[src/rtl/type_rule_cfg_ctrl_pkg.sv]
// Shared types and constants for the parser rule-table configuration path.
package type_rule_cfg_ctrl_pkg;

  // One type-lookup rule as stored in each parser stage's table.
  // typeRule_valid sits at the MSB so a cleared (all-zero) entry is invalid.
  typedef struct packed {
    logic        typeRule_valid;
    logic [5:0]  typeRule_offset;
    logic [15:0] typeRule_mask;
    logic [15:0] typeRule_value;
    logic [7:0]  typeRule_type_id;
  } type_rule_t;

  localparam int RULE_NUM   = 16;
  localparam int RULE_BITS  = $bits(type_rule_t);
  localparam int RULE_WORDS = (RULE_BITS + 31) / 32;
  localparam int WCNT_W     = (RULE_WORDS > 1) ? $clog2(RULE_WORDS) : 1;

  // Header word layout
  localparam int HDR_OP_LSB    = 28;
  localparam int HDR_OP_W      = 4;
  localparam int HDR_STAGE_LSB = 20;
  localparam int HDR_STAGE_W   = 8;
  localparam int HDR_IDX_LSB   = 12;
  localparam int HDR_IDX_W     = 8;

  typedef enum logic [3:0] {
    CFG_OP_WRITE = 4'd1,
    CFG_OP_CLEAR = 4'd2
  } cfg_op_e;

  typedef enum logic [2:0] {
    ST_IDLE,
    ST_LOAD,
    ST_COMMIT,
    ST_CLEAR,
    ST_ERR
  } cfg_state_e;

  function automatic logic [HDR_OP_W-1:0] hdr_op(input logic [31:0] w);
    return w[HDR_OP_LSB +: HDR_OP_W];
  endfunction

  function automatic logic [HDR_STAGE_W-1:0] hdr_stage(input logic [31:0] w);
    return w[HDR_STAGE_LSB +: HDR_STAGE_W];
  endfunction

  function automatic logic [HDR_IDX_W-1:0] hdr_idx(input logic [31:0] w);
    return w[HDR_IDX_LSB +: HDR_IDX_W];
  endfunction

endpackage

[src/rtl/type_rule_cfg_ctrl_if.sv]
// Config word stream from the host CSR/DMA bridge (valid/ready with last marker).
interface type_rule_cfg_ctrl_if #(
  parameter int CFG_W = 32
);
  logic             cfg_valid;
  logic [CFG_W-1:0] cfg_data;
  logic             cfg_last;
  logic             cfg_ready;

  modport master (output cfg_valid, cfg_data, cfg_last, input cfg_ready);
  modport slave  (input cfg_valid, cfg_data, cfg_last, output cfg_ready);
endinterface

[src/rtl/type_rule_cfg_ctrl_assembler.sv]
// Collects the payload words of a WRITE command into one type_rule_t.
// Payload arrives LSW first. Only the earlier RULE_WORDS-1 words are stored;
// the final word is taken straight from the bus so the rule is available in
// the same cycle its last beat is accepted.
module type_rule_cfg_ctrl_assembler
  import type_rule_cfg_ctrl_pkg::*;
(
  input  logic              i_clk,
  input  logic              i_rst_n,
  input  logic              clear,
  input  logic              load,
  input  logic [31:0]       word,
  output logic [WCNT_W-1:0] word_cnt,
  output type_rule_t        rule
);

  localparam int HIST_W   = (RULE_WORDS - 1) * 32;
  localparam int TOP_BITS = RULE_BITS - HIST_W;

  logic [HIST_W-1:0] hist_q;
  logic [HIST_W-1:0] hist_nxt;

  generate
    if (RULE_WORDS == 2) begin : g_two_words
      assign hist_nxt = word;
    end else begin : g_many_words
      assign hist_nxt = {word, hist_q[HIST_W-1:32]};
    end
  endgenerate

  // Shift history and count accepted payload words; clear restarts a command.
  always_ff @(posedge i_clk or negedge i_rst_n) begin
    if (!i_rst_n) begin
      hist_q   <= '0;
      word_cnt <= '0;
    end else if (clear) begin
      hist_q   <= '0;
      word_cnt <= '0;
    end else if (load) begin
      hist_q   <= hist_nxt;
      word_cnt <= word_cnt + 1'b1;
    end
  end

  // Rule as it stands once the word on the bus is included; bits above RULE_BITS drop off.
  assign rule = type_rule_t'({word[TOP_BITS-1:0], hist_q});

endmodule

[src/rtl/type_rule_cfg_ctrl.sv]
// Rule-table configuration sequencer.
// Decodes WRITE / CLEAR_ALL commands from the config word stream and pulses
// per-stage, per-rule write enables with the assembled rule data.
//
//   state     | meaning
//   ----------+----------------------------------------------------------
//   ST_IDLE   | waiting for a header word
//   ST_LOAD   | accepting WRITE payload words
//   ST_COMMIT | one-hot write enable + rule on the outputs, done pulse
//   ST_CLEAR  | one stage per cycle, all rules of that stage written to 0
//   ST_ERR    | draining a malformed command up to its last word
module type_rule_cfg_ctrl
  import type_rule_cfg_ctrl_pkg::*;
#(
  parameter int STAGE_NUM = 4,
  parameter int CFG_W     = 32   // only 32 is supported
) (
  input  logic                               i_clk,
  input  logic                               i_rst_n,
  type_rule_cfg_ctrl_if.slave                cfg,
  output logic [STAGE_NUM-1:0][RULE_NUM-1:0] o_rule_wren,
  output type_rule_t                         o_type_rule,
  output logic                               o_busy,
  output logic                               o_done,
  output logic                               o_err
);

  localparam int SCNT_W = (STAGE_NUM > 1) ? $clog2(STAGE_NUM) : 1;

  cfg_state_e             state_q;
  cfg_state_e             state_nxt;
  logic [SCNT_W-1:0]      clr_cnt_q;
  logic [SCNT_W-1:0]      clr_cnt_nxt;
  logic [HDR_STAGE_W-1:0] stage_q;
  logic [HDR_IDX_W-1:0]   idx_q;

  logic [CFG_W-1:0]       cfg_word;
  logic                   ready_q;
  logic                   accept;
  logic                   is_write;
  logic                   is_clear;
  logic                   stage_ok;
  logic                   idx_ok;
  logic                   final_word;
  logic                   hdr_lat;
  logic                   err_set;
  logic                   err_clr;
  logic                   asm_load;
  logic                   asm_clear;
  logic [WCNT_W-1:0]      word_cnt;
  type_rule_t             asm_rule;

  logic [STAGE_NUM-1:0][RULE_NUM-1:0] wren_d;
  logic                               done_d;
  logic                               ready_d;

  assign cfg_word      = cfg.cfg_data;
  assign cfg.cfg_ready = ready_q;
  assign accept        = cfg.cfg_valid & ready_q;

  assign is_write   = (hdr_op(cfg_word) == CFG_OP_WRITE);
  assign is_clear   = (hdr_op(cfg_word) == CFG_OP_CLEAR);
  assign stage_ok   = (32'(hdr_stage(cfg_word)) < 32'(STAGE_NUM));
  assign idx_ok     = (32'(hdr_idx(cfg_word)) < 32'(RULE_NUM));
  assign final_word = (word_cnt == WCNT_W'(RULE_WORDS - 1));

  type_rule_cfg_ctrl_assembler u_asm (
    .i_clk    (i_clk),
    .i_rst_n  (i_rst_n),
    .clear    (asm_clear),
    .load     (asm_load),
    .word     (cfg_word),
    .word_cnt (word_cnt),
    .rule     (asm_rule)
  );

  // State, clear-stage counter and latched header fields.
  always_ff @(posedge i_clk or negedge i_rst_n) begin
    if (!i_rst_n) begin
      state_q   <= ST_IDLE;
      clr_cnt_q <= '0;
      stage_q   <= '0;
      idx_q     <= '0;
    end else begin
      state_q   <= state_nxt;
      clr_cnt_q <= clr_cnt_nxt;
      if (hdr_lat) begin
        stage_q <= hdr_stage(cfg_word);
        idx_q   <= hdr_idx(cfg_word);
      end
    end
  end

  // Next-state decode and per-beat control strobes.
  always_comb begin
    state_nxt   = state_q;
    clr_cnt_nxt = clr_cnt_q;
    hdr_lat     = 1'b0;
    err_set     = 1'b0;
    err_clr     = 1'b0;
    asm_load    = 1'b0;
    asm_clear   = 1'b0;
    case (state_q)
      ST_IDLE: begin
        if (accept) begin
          hdr_lat = 1'b1;
          err_clr = 1'b1;
          if (is_write && !cfg.cfg_last && stage_ok && idx_ok) begin
            state_nxt = ST_LOAD;
            asm_clear = 1'b1;
          end else if (is_clear && cfg.cfg_last) begin
            state_nxt   = ST_CLEAR;
            clr_cnt_nxt = '0;
          end else if (cfg.cfg_last) begin
            // single-beat malformed command: flag it and stay put
            err_set = 1'b1;
          end else begin
            state_nxt = ST_ERR;
          end
        end
      end
      ST_LOAD: begin
        if (accept) begin
          asm_load = 1'b1;
          if (final_word && cfg.cfg_last) begin
            state_nxt = ST_COMMIT;
          end else if (cfg.cfg_last) begin
            state_nxt = ST_IDLE;
            err_set   = 1'b1;
          end else if (final_word) begin
            state_nxt = ST_ERR;
          end
        end
      end
      ST_COMMIT: begin
        state_nxt = ST_IDLE;
      end
      ST_CLEAR: begin
        if (32'(clr_cnt_q) == STAGE_NUM - 1) begin
          state_nxt = ST_IDLE;
        end else begin
          clr_cnt_nxt = clr_cnt_q + 1'b1;
        end
      end
      ST_ERR: begin
        if (accept && cfg.cfg_last) begin
          state_nxt = ST_IDLE;
          err_set   = 1'b1;
        end
      end
      default: begin
        state_nxt = ST_IDLE;
      end
    endcase
  end

  // Write-enable, done and ready values for the coming cycle, driven from the next state
  // so that the registered outputs line up with COMMIT / CLEAR.
  always_comb begin
    wren_d = '0;
    for (int s = 0; s < STAGE_NUM; s++) begin
      for (int r = 0; r < RULE_NUM; r++) begin
        if (state_nxt == ST_COMMIT) begin
          wren_d[s][r] = (32'(stage_q) == s) && (32'(idx_q) == r);
        end else if (state_nxt == ST_CLEAR) begin
          wren_d[s][r] = (32'(clr_cnt_nxt) == s);
        end
      end
    end
    done_d  = (state_nxt == ST_COMMIT) ||
              ((state_nxt == ST_CLEAR) && (32'(clr_cnt_nxt) == STAGE_NUM - 1));
    ready_d = (state_nxt == ST_IDLE) || (state_nxt == ST_LOAD) || (state_nxt == ST_ERR);
  end

  // Registered outputs; rule data holds whenever no write is issued.
  always_ff @(posedge i_clk or negedge i_rst_n) begin
    if (!i_rst_n) begin
      o_rule_wren <= '0;
      o_type_rule <= '0;
      o_done      <= 1'b0;
      o_err       <= 1'b0;
      ready_q     <= 1'b0;
    end else begin
      o_rule_wren <= wren_d;
      o_done      <= done_d;
      ready_q     <= ready_d;
      if (state_nxt == ST_COMMIT) begin
        o_type_rule <= asm_rule;
      end else if (state_nxt == ST_CLEAR) begin
        o_type_rule <= '0;
      end
      if (err_set) begin
        o_err <= 1'b1;
      end else if (err_clr) begin
        o_err <= 1'b0;
      end
    end
  end

  assign o_busy = (state_q != ST_IDLE);

endmodule
[src/flat_wrapper.sv]
// flat-port wrapper written by rule: the top's interface ports become plain ports
module type_rule_cfg_ctrl_flat import type_rule_cfg_ctrl_pkg::*;
#(
  parameter int STAGE_NUM = 4,
  parameter int CFG_W     = 32                          
)
  (i_clk, i_rst_n, o_rule_wren, o_type_rule, o_busy, o_done, o_err, cfg_cfg_valid, cfg_cfg_data, cfg_cfg_last, cfg_cfg_ready);
  type_rule_cfg_ctrl_if #(.CFG_W(CFG_W)) cfg_i ();
  input  logic i_clk;
  input  logic i_rst_n;
  output logic [STAGE_NUM-1:0][RULE_NUM-1:0] o_rule_wren;
  output type_rule_t o_type_rule;
  output logic o_busy;
  output logic o_done;
  output logic o_err;
  input wire logic [$bits(cfg_i.cfg_valid)-1:0] cfg_cfg_valid;
  input wire logic [$bits(cfg_i.cfg_data)-1:0] cfg_cfg_data;
  input wire logic [$bits(cfg_i.cfg_last)-1:0] cfg_cfg_last;
  output wire logic [$bits(cfg_i.cfg_ready)-1:0] cfg_cfg_ready;
  assign cfg_i.cfg_valid = cfg_cfg_valid;
  assign cfg_i.cfg_data = cfg_cfg_data;
  assign cfg_i.cfg_last = cfg_cfg_last;
  assign cfg_cfg_ready = cfg_i.cfg_ready;
  type_rule_cfg_ctrl #(.STAGE_NUM(STAGE_NUM), .CFG_W(CFG_W)) u_core (.i_clk(i_clk), .i_rst_n(i_rst_n), .cfg(cfg_i), .o_rule_wren(o_rule_wren), .o_type_rule(o_type_rule), .o_busy(o_busy), .o_done(o_done), .o_err(o_err));
endmodule
[config.mk]
export PLATFORM = ihp-sg13g2
export DESIGN_NAME = type_rule_cfg_ctrl_flat
export DESIGN_NICKNAME = d
export VERILOG_FILES = /design/src/rtl/type_rule_cfg_ctrl_pkg.sv /design/src/rtl/type_rule_cfg_ctrl_if.sv /design/src/rtl/type_rule_cfg_ctrl_assembler.sv /design/src/rtl/type_rule_cfg_ctrl.sv /design/src/flat_wrapper.sv
export SDC_FILE = /design/constraint.sdc
export NUM_CORES = 1
export LEC_CHECK = 0
export BUFFER_PORTS_ARGS = -buffer_cell sg13g2_buf_2
export CORE_MARGIN = 20
export CORE_UTILIZATION = 50
export CTS_BUF_LIST = sg13g2_buf_8
export DETAILED_ROUTE_END_ITERATION = 6
export HOLD_SLACK_MARGIN = 0.05
export PLACE_DENSITY = 0.81
export SLEW_MARGIN = 30
export SYNTH_ARGS = -nofsm -noshare
export SYNTH_HDL_FRONTEND = slang
export SYNTH_HIERARCHICAL = 1
export SYNTH_SLANG_ARGS = --single-unit
[constraint.sdc]
create_clock -name i_clk -period 2.95 [get_ports i_clk]
set_input_delay 0.1475 -clock i_clk [delete_from_list [all_inputs] [get_ports i_clk]]
set_output_delay 0.1475 -clock i_clk [all_outputs]
set_load 0.03 [all_outputs]
# Word level (Yosys, flattened, before mapping)
# Index checks and enable logic that the tools add are counted.
# word_totals
register_bits	168
input_bits	36
output_inout_bits	115
word_cells	244
# classes
add_sub_neg	2
n_lt_le_gt_ge	2
n_eq_ne	31
muxes	106
n_bitwise	1
reduce_logical	84
# op_table
op	n
$mux 47	2
$mux 1	85
$logic_and 1x1->1	71
$eq 8x4->1 const B	8
$mux 32	2
$eq 8x2->1 const B	4
$eq 8x3->1 const B	4
$mux 3	10
$eq 8x1->1 const B	2
$logic_not 8->1	2
$pmux 3 s4	1
$eq 3x2->1 const B	3
$lt 8x3->1 const B	1
$lt 8x5->1 const B	1
$mux 2	4
$eq 2x2->1 const B	3
$eq 3x1->1 const B	2
$eq 3x3->1 const B	2
$logic_not 3->1	2
$reduce_bool 2->1	3
$eq 4x1->1 const B	1
$eq 4x2->1 const B	1
$pmux 2 s2	1
$logic_or 1x1->1	3
other kinds (8)	8

# Logic depth before layout (Yosys ltp)
# Gate-level depths: netlist (run 1).
# depth
word_depth	10
depth_mapped	7
depth_no_buf	5

# By module
# The synthesis (run 1) kept the hierarchy.
# modules_own_cells
module	instances	cells_each	area_per_inst_um2	seq_area_each_um2
type_rule_cfg_ctrl	1	478	9678.0	6613.5
type_rule_cfg_ctrl_assembler	1	157	2915.7	1616.6

# Least setup slack after synthesis (run 1)
# OpenSTA, ideal clock, no wires.
# synth_path
kind	flip-flop to flip-flop
start	register u_core.ready_q, in the netlist u_core/cfg.cfg_ready
end	register u_core/o_rule_wren[34] in the netlist's numbering
setup_ns	0.132
arrival_time_ns	1.149
slack_ns	1.669
path_stages_with_launch	6
synth_period_minus_slack_ns	1.281
path_cell_list	dfrbpq_1 -> nand4_1 -> nor4_2 -> buf_8 -> nand3_1 -> o21ai_1
# synth_rtl
element	line_no	source
start: declaration	type_rule_cfg_ctrl.sv:38	logic ready_q;
start signal: assignment	type_rule_cfg_ctrl.sv:186	ready_q <= ready_d;
end signal: assignment	type_rule_cfg_ctrl.sv:184	o_rule_wren <= wren_d;
end: declaration	type_rule_cfg_ctrl.sv:21	output logic [STAGE_NUM-1:0][RULE_NUM-1:0] o_rule_wren,

# Worst setup path in the final report (run 1)
# layout_path
start	register u_core.state_q[0]
end	register u_core.u_asm.hist_q[12]
# layout_between
elab_chain_len	3
word_cells_on_any_way	6
classes_between	eq/ne (1); mux (3); reduce/logical (2)
# layout_lines
element	line_no	source
start: declaration	type_rule_cfg_ctrl.sv:30	cfg_state_e state_q;
start signal: assignment	type_rule_cfg_ctrl.sv:85	state_q <= state_nxt;
$logic_not 3->1 (*)	type_rule_cfg_ctrl.sv:103	case (state_q)
$mux 1 (*)	type_rule_cfg_ctrl.sv:103	
net u_core.asm_clear	type_rule_cfg_ctrl.sv:49	logic asm_clear;
$mux 32 / $reduce_bool 2->1 (equally long branches)	-	
end signal: assignment	type_rule_cfg_ctrl_assembler.sv:40	hist_q <= hist_nxt;
end: declaration	type_rule_cfg_ctrl_assembler.sv:20	logic [HIST_W-1:0] hist_q;
# The timed path passes the listed nets; every way through them passes the cells marked *.
# A chain may end at the register's enable or synchronous reset.

==> results.py, run 1 <==
metrics = {
    "routing": {
        "vias": 5519,
        "drt_pass1_iterations": 4,
        "ant_nets": 0,
        "drtIter0Drc": 288,
        "wirelength_mm": 26.0,
        "wl_per_cell_um": 28.9,
        "route.detailed.drc": 0,
        "viasPerCell": 6.12,
    },
    "synth": {
        "synthMostInstantiatedCell": "dfrbpq_1",
        "synth_cell_types": 27,
        "syn-mean-instance-area_um2": 19.8,
        "synth.top_cell.area_share": 0.654,
        "postSynthCellCount": 635,
        "ys_top_cells_by_count": "dfrbpq_1, nand2_1, o21ai_1",
        "ys.flop_type": "dfrbpq_1",
        "synthesis.area_um2": 12600,
        "ys_seq_area_frac": 0.654,
        "ys_ff_latch": 168,
        "synth.area.top_cells": "dfrbpq_1, o21ai_1, nand2_1, nand2b_1, buf_1",
        "ys.warnings.count": 5,
        "yosys.area.top_type": "dfrbpq_1",
        "synth_nets": 671,
    },
    "power": {
        "p_leak_nw": 681,
        "power_density_nw_per_um2": 404,
        "peakVddDrop_uv": 7370,
    },
    "worst_setup_path": {
        "reg2reg_setup_slack_ps": 1270,
        "rr_worst_depth": 6,
        "critPathTopFamily": "simple AND/OR/NAND/NOR gates",
        "cp_slowest_stage_delay_ps": 310,
        "worstReg2RegStart": "u_core/state_q[0]",
        "crit_fanout": 8,
        "cp.arrival_ps": 1850,
        "crit_type": "reg -> reg",
        "cp-end-kind": "flop",
        "r2r_end": "u_core/u_asm/hist_q[12]",
        "path_buf_inv": 2,
        "required_ps": 3120,
        "slowest_stage": "nor3_1",
        "path_cells": "nor3_1 -> nand2_1 -> nor3_1 -> buf_1 -> buf_1 -> a21oi_2",
        "start_kind": "flop",
    },
    "sta": {
        "rsz0062_at_grt": "no",
        "finalMaxSlewViolations": 0,
        "relSlewSlack": 0.802,
        "post-route-period-util": 0.569,
        "final.setup_skew_ps": 7.26,
        "setup_tns_ps": 0,
        "worst_pin_slew_ps": 496,
        "whs_ps": 149,
        "hold_viol": 0,
        "max_freq_mhz": 595,
        "period_minus_slack_ps": 1680,
        "drv_fanout": 1,
        "setup_violations": 0,
    },
    "cells_and_area": {
        "utilization": 0.639,
        "drive_above_1_share": 0.241,
        "area_growth_pct": 24.5,
        "fin_nets": 932,
        "fill_cells": 1137,
        "diodes": 0,
        "multi_input_area_um2": 3730,
        "final-seq-area_um2": 8230,
    },
    "place": {
        "hpwl_mm": 19.4,
        "io_buffer_count": 150,
        "gp_congestion": 0.596,
    },
    "clock_network": {
        "insertion_delay_ps": 310,
        "ctsResizeCount": 0,
        "cts_tree": "done",
        "cts_sinks": 168,
        "cts.path.max_buffers": 3,
        "postCtsSetupRepairBufs": 0,
        "htree_levels": 5,
        "cts_made_buffers": 49,
        "hold_buffers": 32,
        "clkTransAtPathRegs_ps": 30,
        "root_buffer": "buf_8",
    },
    "die": {
        "dieWidth_um": 199,
        "dieArea_um2": 39500,
        "coreArea_um2": 24500,
        "fp-row-count": 41,
        "n_tap_cell": 0,
        "die_h_um": 199,
        "io_pins": 151,
        "initial_core_util": 0.513,
    },
    "global_route": {
        "antenna_found_initial": 0,
        "grt_overflow_total": 0,
        "grt_pass1_vias": 5541,
        "grt_max_degree": 17,
        "grtUsageTotal": 0.0874,
        "grt_first_pass_wirelength_mm": 39.3,
    },
    "status": {
        "violations": "fanout limit",
        "status": "finished, violations left",
    },
    "hold_path": {
        "whs_path_depth": 3,
        "hold_path_class": "in -> reg",
        "hold_end": "u_core/state_q[2]",
        "min_from": "cfg_cfg_last",
    },
    "run": {
        "max_cap_viol_count": 0,
    },
}
==> how the worst max path moves through the flow <==
stage | start | end | slack, ps | cells past startpoint
floorplan | u_core/cfg.cfg_ready | u_core/o_rule_wren[34] | 1670 | 5
global placement | u_core/state_q[0] | u_core/u_asm/hist_q[13] | 1390 | 6
detailed placement | u_core/state_q[2] | u_core/u_asm/hist_q[11] | 1320 | 6
CTS | u_core/state_q[0] | u_core/u_asm/hist_q[12] | 1300 | 6
global route | u_core/u_asm/word_cnt | u_core/o_type_rule[35] | 1140 | 6
finish | u_core/state_q[0] | u_core/u_asm/hist_q[12] | 1270 | 6
==> placed cells by master (no fill, tap or decap), types with 2 or more instances in the layout <==
cell / Yosys / routed
dlygate4sd3_1: 0 / 33
nand2b_1: 34 / 34
or2_1: 3 / 3
inv_1: 5 / 13
nor2b_1: 5 / 5
nor4_1: 3 / 3
mux2_1: 15 / 15
nor3_1: 5 / 5
buf_1: 42 / 83
a21oi_2: 17 / 17
buf_8: 4 / 49
o21ai_1: 115 / 115
nand3_1: 20 / 20
a21oi_1: 19 / 19
nor2_1: 12 / 12
nand4_1: 7 / 7
a21o_1: 2 / 2
and3_1: 2 / 2
nand3b_1: 4 / 4
and2_1: 3 / 3
or4_1: 3 / 3
buf_2: 5 / 150
dfrbpq_1: 168 / 168
nand2_1: 135 / 135
==> final cells by class <==
| cell class | instances | share of cell area |
|---|---|---|
| clock buffers | 49 | 0.0737 |
| flip-flops and latches | 168 | 0.525 |
| inverters | 5 | 0.00174 |
| clock inverters | 8 | 0.00278 |
| repair buffers | 266 | 0.160 |
| multi-input cells | 406 | 0.238 |
==> worst reg2reg max path, stage delays in order, from the launching register on <==
cell and delay (ps):
dfrbpq_1 220, nor3_1 240, nand2_1 210, nor3_1 310, buf_1 230, buf_1 270
a21oi_2 60
==> cells by family after synthesis <==
family          count (synthesis)  share of synthesized area
flops                         168                      0.654
xor+xnor                        1                    0.00115
buf+inv                        61                     0.0506
compound gates                153                      0.118
simple gates                  237                      0.155
mux                            15                     0.0216
==> sequential cells by signal (all words and copies together) (netlist names) <==
register / count
u_core/o_err: 1
u_core/cfg.cfg_ready: 1
u_core/o_rule_wren: 64
u_core/o_type_rule: 47
u_core/state_q: 3
u_core/u_asm/word_cnt: 1
u_core/u_asm/hist_q: 32
u_core/stage_q: 8
u_core/idx_q: 8
u_core/clr_cnt_q: 2
u_core/o_done: 1
==> through the flow <==
| step | worst slack [ps] | instances | total power, mW | instance area (um2) |
|---|---|---|---|---|
| 6_report | 1270 | 902 | 6.33 | 15700 |
| 5_1_grt | 1140 | 902 | 6.54 | 15700 |
| 3_3_place_gp | 1390 | 812 | 4.42 | 13900 |
| 3_5_place_dp | 1320 | 812 | 4.44 | 13900 |
| 2_1_floorplan | 1670 | 635 | 4.13 | 12600 |
| 4_1_cts | 1300 | 901 | 6.35 | 15700 |
==> layer usage <==
metal | wire [um] | vias up | track usage
Metal1 | - | 2797 | -
Metal4 | 554 | 0 | 0
Metal2 | 13600 | 2601 | 0.219
Metal5 | 0 | - | 0
Metal3 | 11900 | 121 | 0.139
==> power by group <==
| group | switching (mW) | internal [mW] |
|---|---|---|
| Sequential | 0.147 | 3.54 |
| Clock | 0.661 | 1.22 |
| Combinational | 0.448 | 0.310 |
Power figures use the tool's default switching activity.
==> run 2, diff against run 1 <==
clock period = 1.7 ns   (was 2.95 ns; I/O delays follow)
==> results.py, run 2 (synthesis results as in run 1) <==
metrics = {
    "status": {
        "status": "finished, violations left",
        "violations": "fanout limit",
    },
    "routing": {
        "wl_metal4_um": 594,
        "dr_wl_metal3_mm": 12.1,
        "vias": 5540,
        "drtIter0Drc": 330,
        "viasPerCell": 6.04,
        "wl_per_cell_um": 29.2,
        "route.detailed.drc": 0,
        "drt_pass1_iterations": 4,
        "drt-metal2-wl_mm": 14.0,
        "ant_nets": 0,
        "top_layer_used": "Metal5",
        "wirelength_mm": 26.8,
    },
    "worst_setup_path": {
        "start_kind": "flop",
        "cp_num_cells": 4,
        "path_common_cell": "nand4_1",
        "critPathTopFamily": "simple AND/OR/NAND/NOR gates",
        "rr_worst_depth": 4,
        "crit_fanout": 8,
        "cp.arrival_ps": 1680,
        "cp-end-kind": "flop",
        "cp_slowest_stage_delay_ps": 360,
        "slowest_stage": "nor4_2",
        "required_ps": 1840,
        "crit_type": "reg -> reg",
        "path_buf_inv": 0,
        "path_cells": "nand4_1 -> nor4_2 -> nand4_1 -> o21ai_1",
    },
    "power": {
        "power_density_nw_per_um2": 695,
        "p_sw_mw": 2.18,
        "peakVddDrop_uv": 9540,
        "p_int_mw": 8.81,
        "p_leak_nw": 680,
        "swShare": 0.199,
        "clock_power_share": 0.296,
        "seqPwrFrac": 0.582,
        "comb_power_share": 0.121,
    },
    "clock_network": {
        "postCtsSetupRepairBufs": 0,
        "root_buffer": "buf_8",
        "insertion_delay_ps": 300,
        "clkTransAtPathRegs_ps": 30,
        "ctsResizeCount": 0,
        "cts_made_buffers": 49,
        "htree_levels": 5,
        "cts_tree": "done",
        "cts.path.max_buffers": 3,
        "cts_sinks": 168,
    },
    "cells_and_area": {
        "largest_reg_flops": 64,
        "fill_cells": 1107,
        "area_growth_pct": 25.7,
        "final-seq-area_um2": 8230,
        "largest_registers": "u_core/o_rule_wren: 64 flops, u_core/o_type_rule: 47 flops, u_core/u_asm/hist_q: 32 flops",
        "multi_input_area_um2": 3730,
        "drive_above_1_share": 0.243,
        "fin_nets": 947,
        "final_common_cell": "dfrbpq_1",
        "diodes": 0,
        "top_register": "u_core/o_rule_wren",
        "final_cell_mix": "dfrbpq_1, buf_2, nand2_1, o21ai_1, buf_1",
    },
    "place": {
        "io_buffer_count": 150,
        "gp_congestion": 0.580,
        "hpwl_mm": 19.7,
    },
    "global_route": {
        "grt_max_degree": 17,
        "grt_overflow_total": 0,
        "grt_first_pass_wirelength_mm": 40.8,
        "grt_pass1_vias": 5737,
        "antenna_found_initial": 0,
        "grtUsageTotal": 0.0905,
    },
    "die": {
        "dieWidth_um": 199,
        "die_h_um": 199,
        "n_tap_cell": 0,
        "fp-row-count": 41,
        "initial_core_util": 0.513,
        "dieArea_um2": 39500,
        "coreArea_um2": 24500,
        "io_pins": 151,
    },
    "sta": {
        "rsz0062_at_grt": "no",
        "drv_fanout": 1,
        "post-route-period-util": 0.905,
        "setup_violations": 0,
        "period_minus_slack_ps": 1540,
        "hold_viol": 0,
        "finalMaxSlewViolations": 0,
        "final.setup_skew_ps": 6.68,
        "setup_tns_ps": 0,
        "whs_ps": 75.3,
        "relSlewSlack": 0.850,
        "worst_pin_slew_ps": 376,
        "max_freq_mhz": 650,
    },
    "hold_path": {
        "hold_path_class": "in -> async",
    },
    "run": {
        "max_cap_viol_count": 0,
    },
}
-- run 2: worst paths after layout --
path | to | startpoint | slack (ps)
worst max-delay path | u_core/o_rule_wren[28] | u_core/u_asm/word_cnt | 160
worst min-delay path | u_core/o_type_rule[22] | i_rst_n | 80
worst max register to register | u_core/o_rule_wren[28] | u_core/u_asm/word_cnt | 160
worst min register to register | u_core/o_type_rule[1] | u_core/u_asm/hist_q[1] | 280
max in group asynchronous | u_core/o_rule_wren[49] | i_rst_n | 1000
min in group i_clk | u_core/state_q[2] | cfg_cfg_last | 90
-- run 2: metal layers --
layer   GRT usage  vias up
Metal5          0        -
Metal4          0        4
Metal3      0.144      127
Metal2      0.227     2587
Metal1          -     2822
-- run 2: power by group through the flow --
stage / registers, mW / logic (mW) / clock network, mW
after global placement: 6.42 / 1.26 / 0
after global routing: 6.45 / 1.44 / 3.46
after CTS: 6.40 / 1.33 / 3.29
after floorplan: 6.70 / 0.467 / 0
after detailed placement: 6.44 / 1.28 / 0
final: 6.40 / 1.33 / 3.26
-- run 2: per-stage QoR --
stage | power, mW | utilization | worst slack [ps] | std cells | instance area, um2
2_1_floorplan | 7.16 | - | 419 | 635 | 12600
6_report | 11.0 | 0.645 | 162 | 917 | 15800
5_1_grt | 11.4 | 0.645 | 14.8 | 917 | 15800
4_1_cts | 11.0 | 0.645 | 139 | 917 | 15800
3_5_place_dp | 7.73 | 0.575 | 221 | 828 | 14100
3_3_place_gp | 7.68 | 0.575 | 264 | 828 | 14100
-- run 2: layout make-up --
| type | count | share of cell area |
|---|---|---|
| flip-flops and latches | 168 | 0.520 |
| multi-input cells | 406 | 0.235 |
| repair buffers | 281 | 0.167 |
| clock buffers | 49 | 0.0730 |
| clock inverters | 8 | 0.00275 |
| inverters | 5 | 0.00172 |
-- run 2: timing repair --
item | 4_1_cts | 5_1_grt
hold endpoints to repair | 63 | 0
endpoints found under the setup margin | 0 | 0
hold buffers | 32 | 0
-- run 2: worst register-to-register path, stage delays in order (launching register included) --
cell	delay [ps]
dfrbpq_1	250
nand4_1	200
nor4_2	360
nand4_1	350
o21ai_1	220
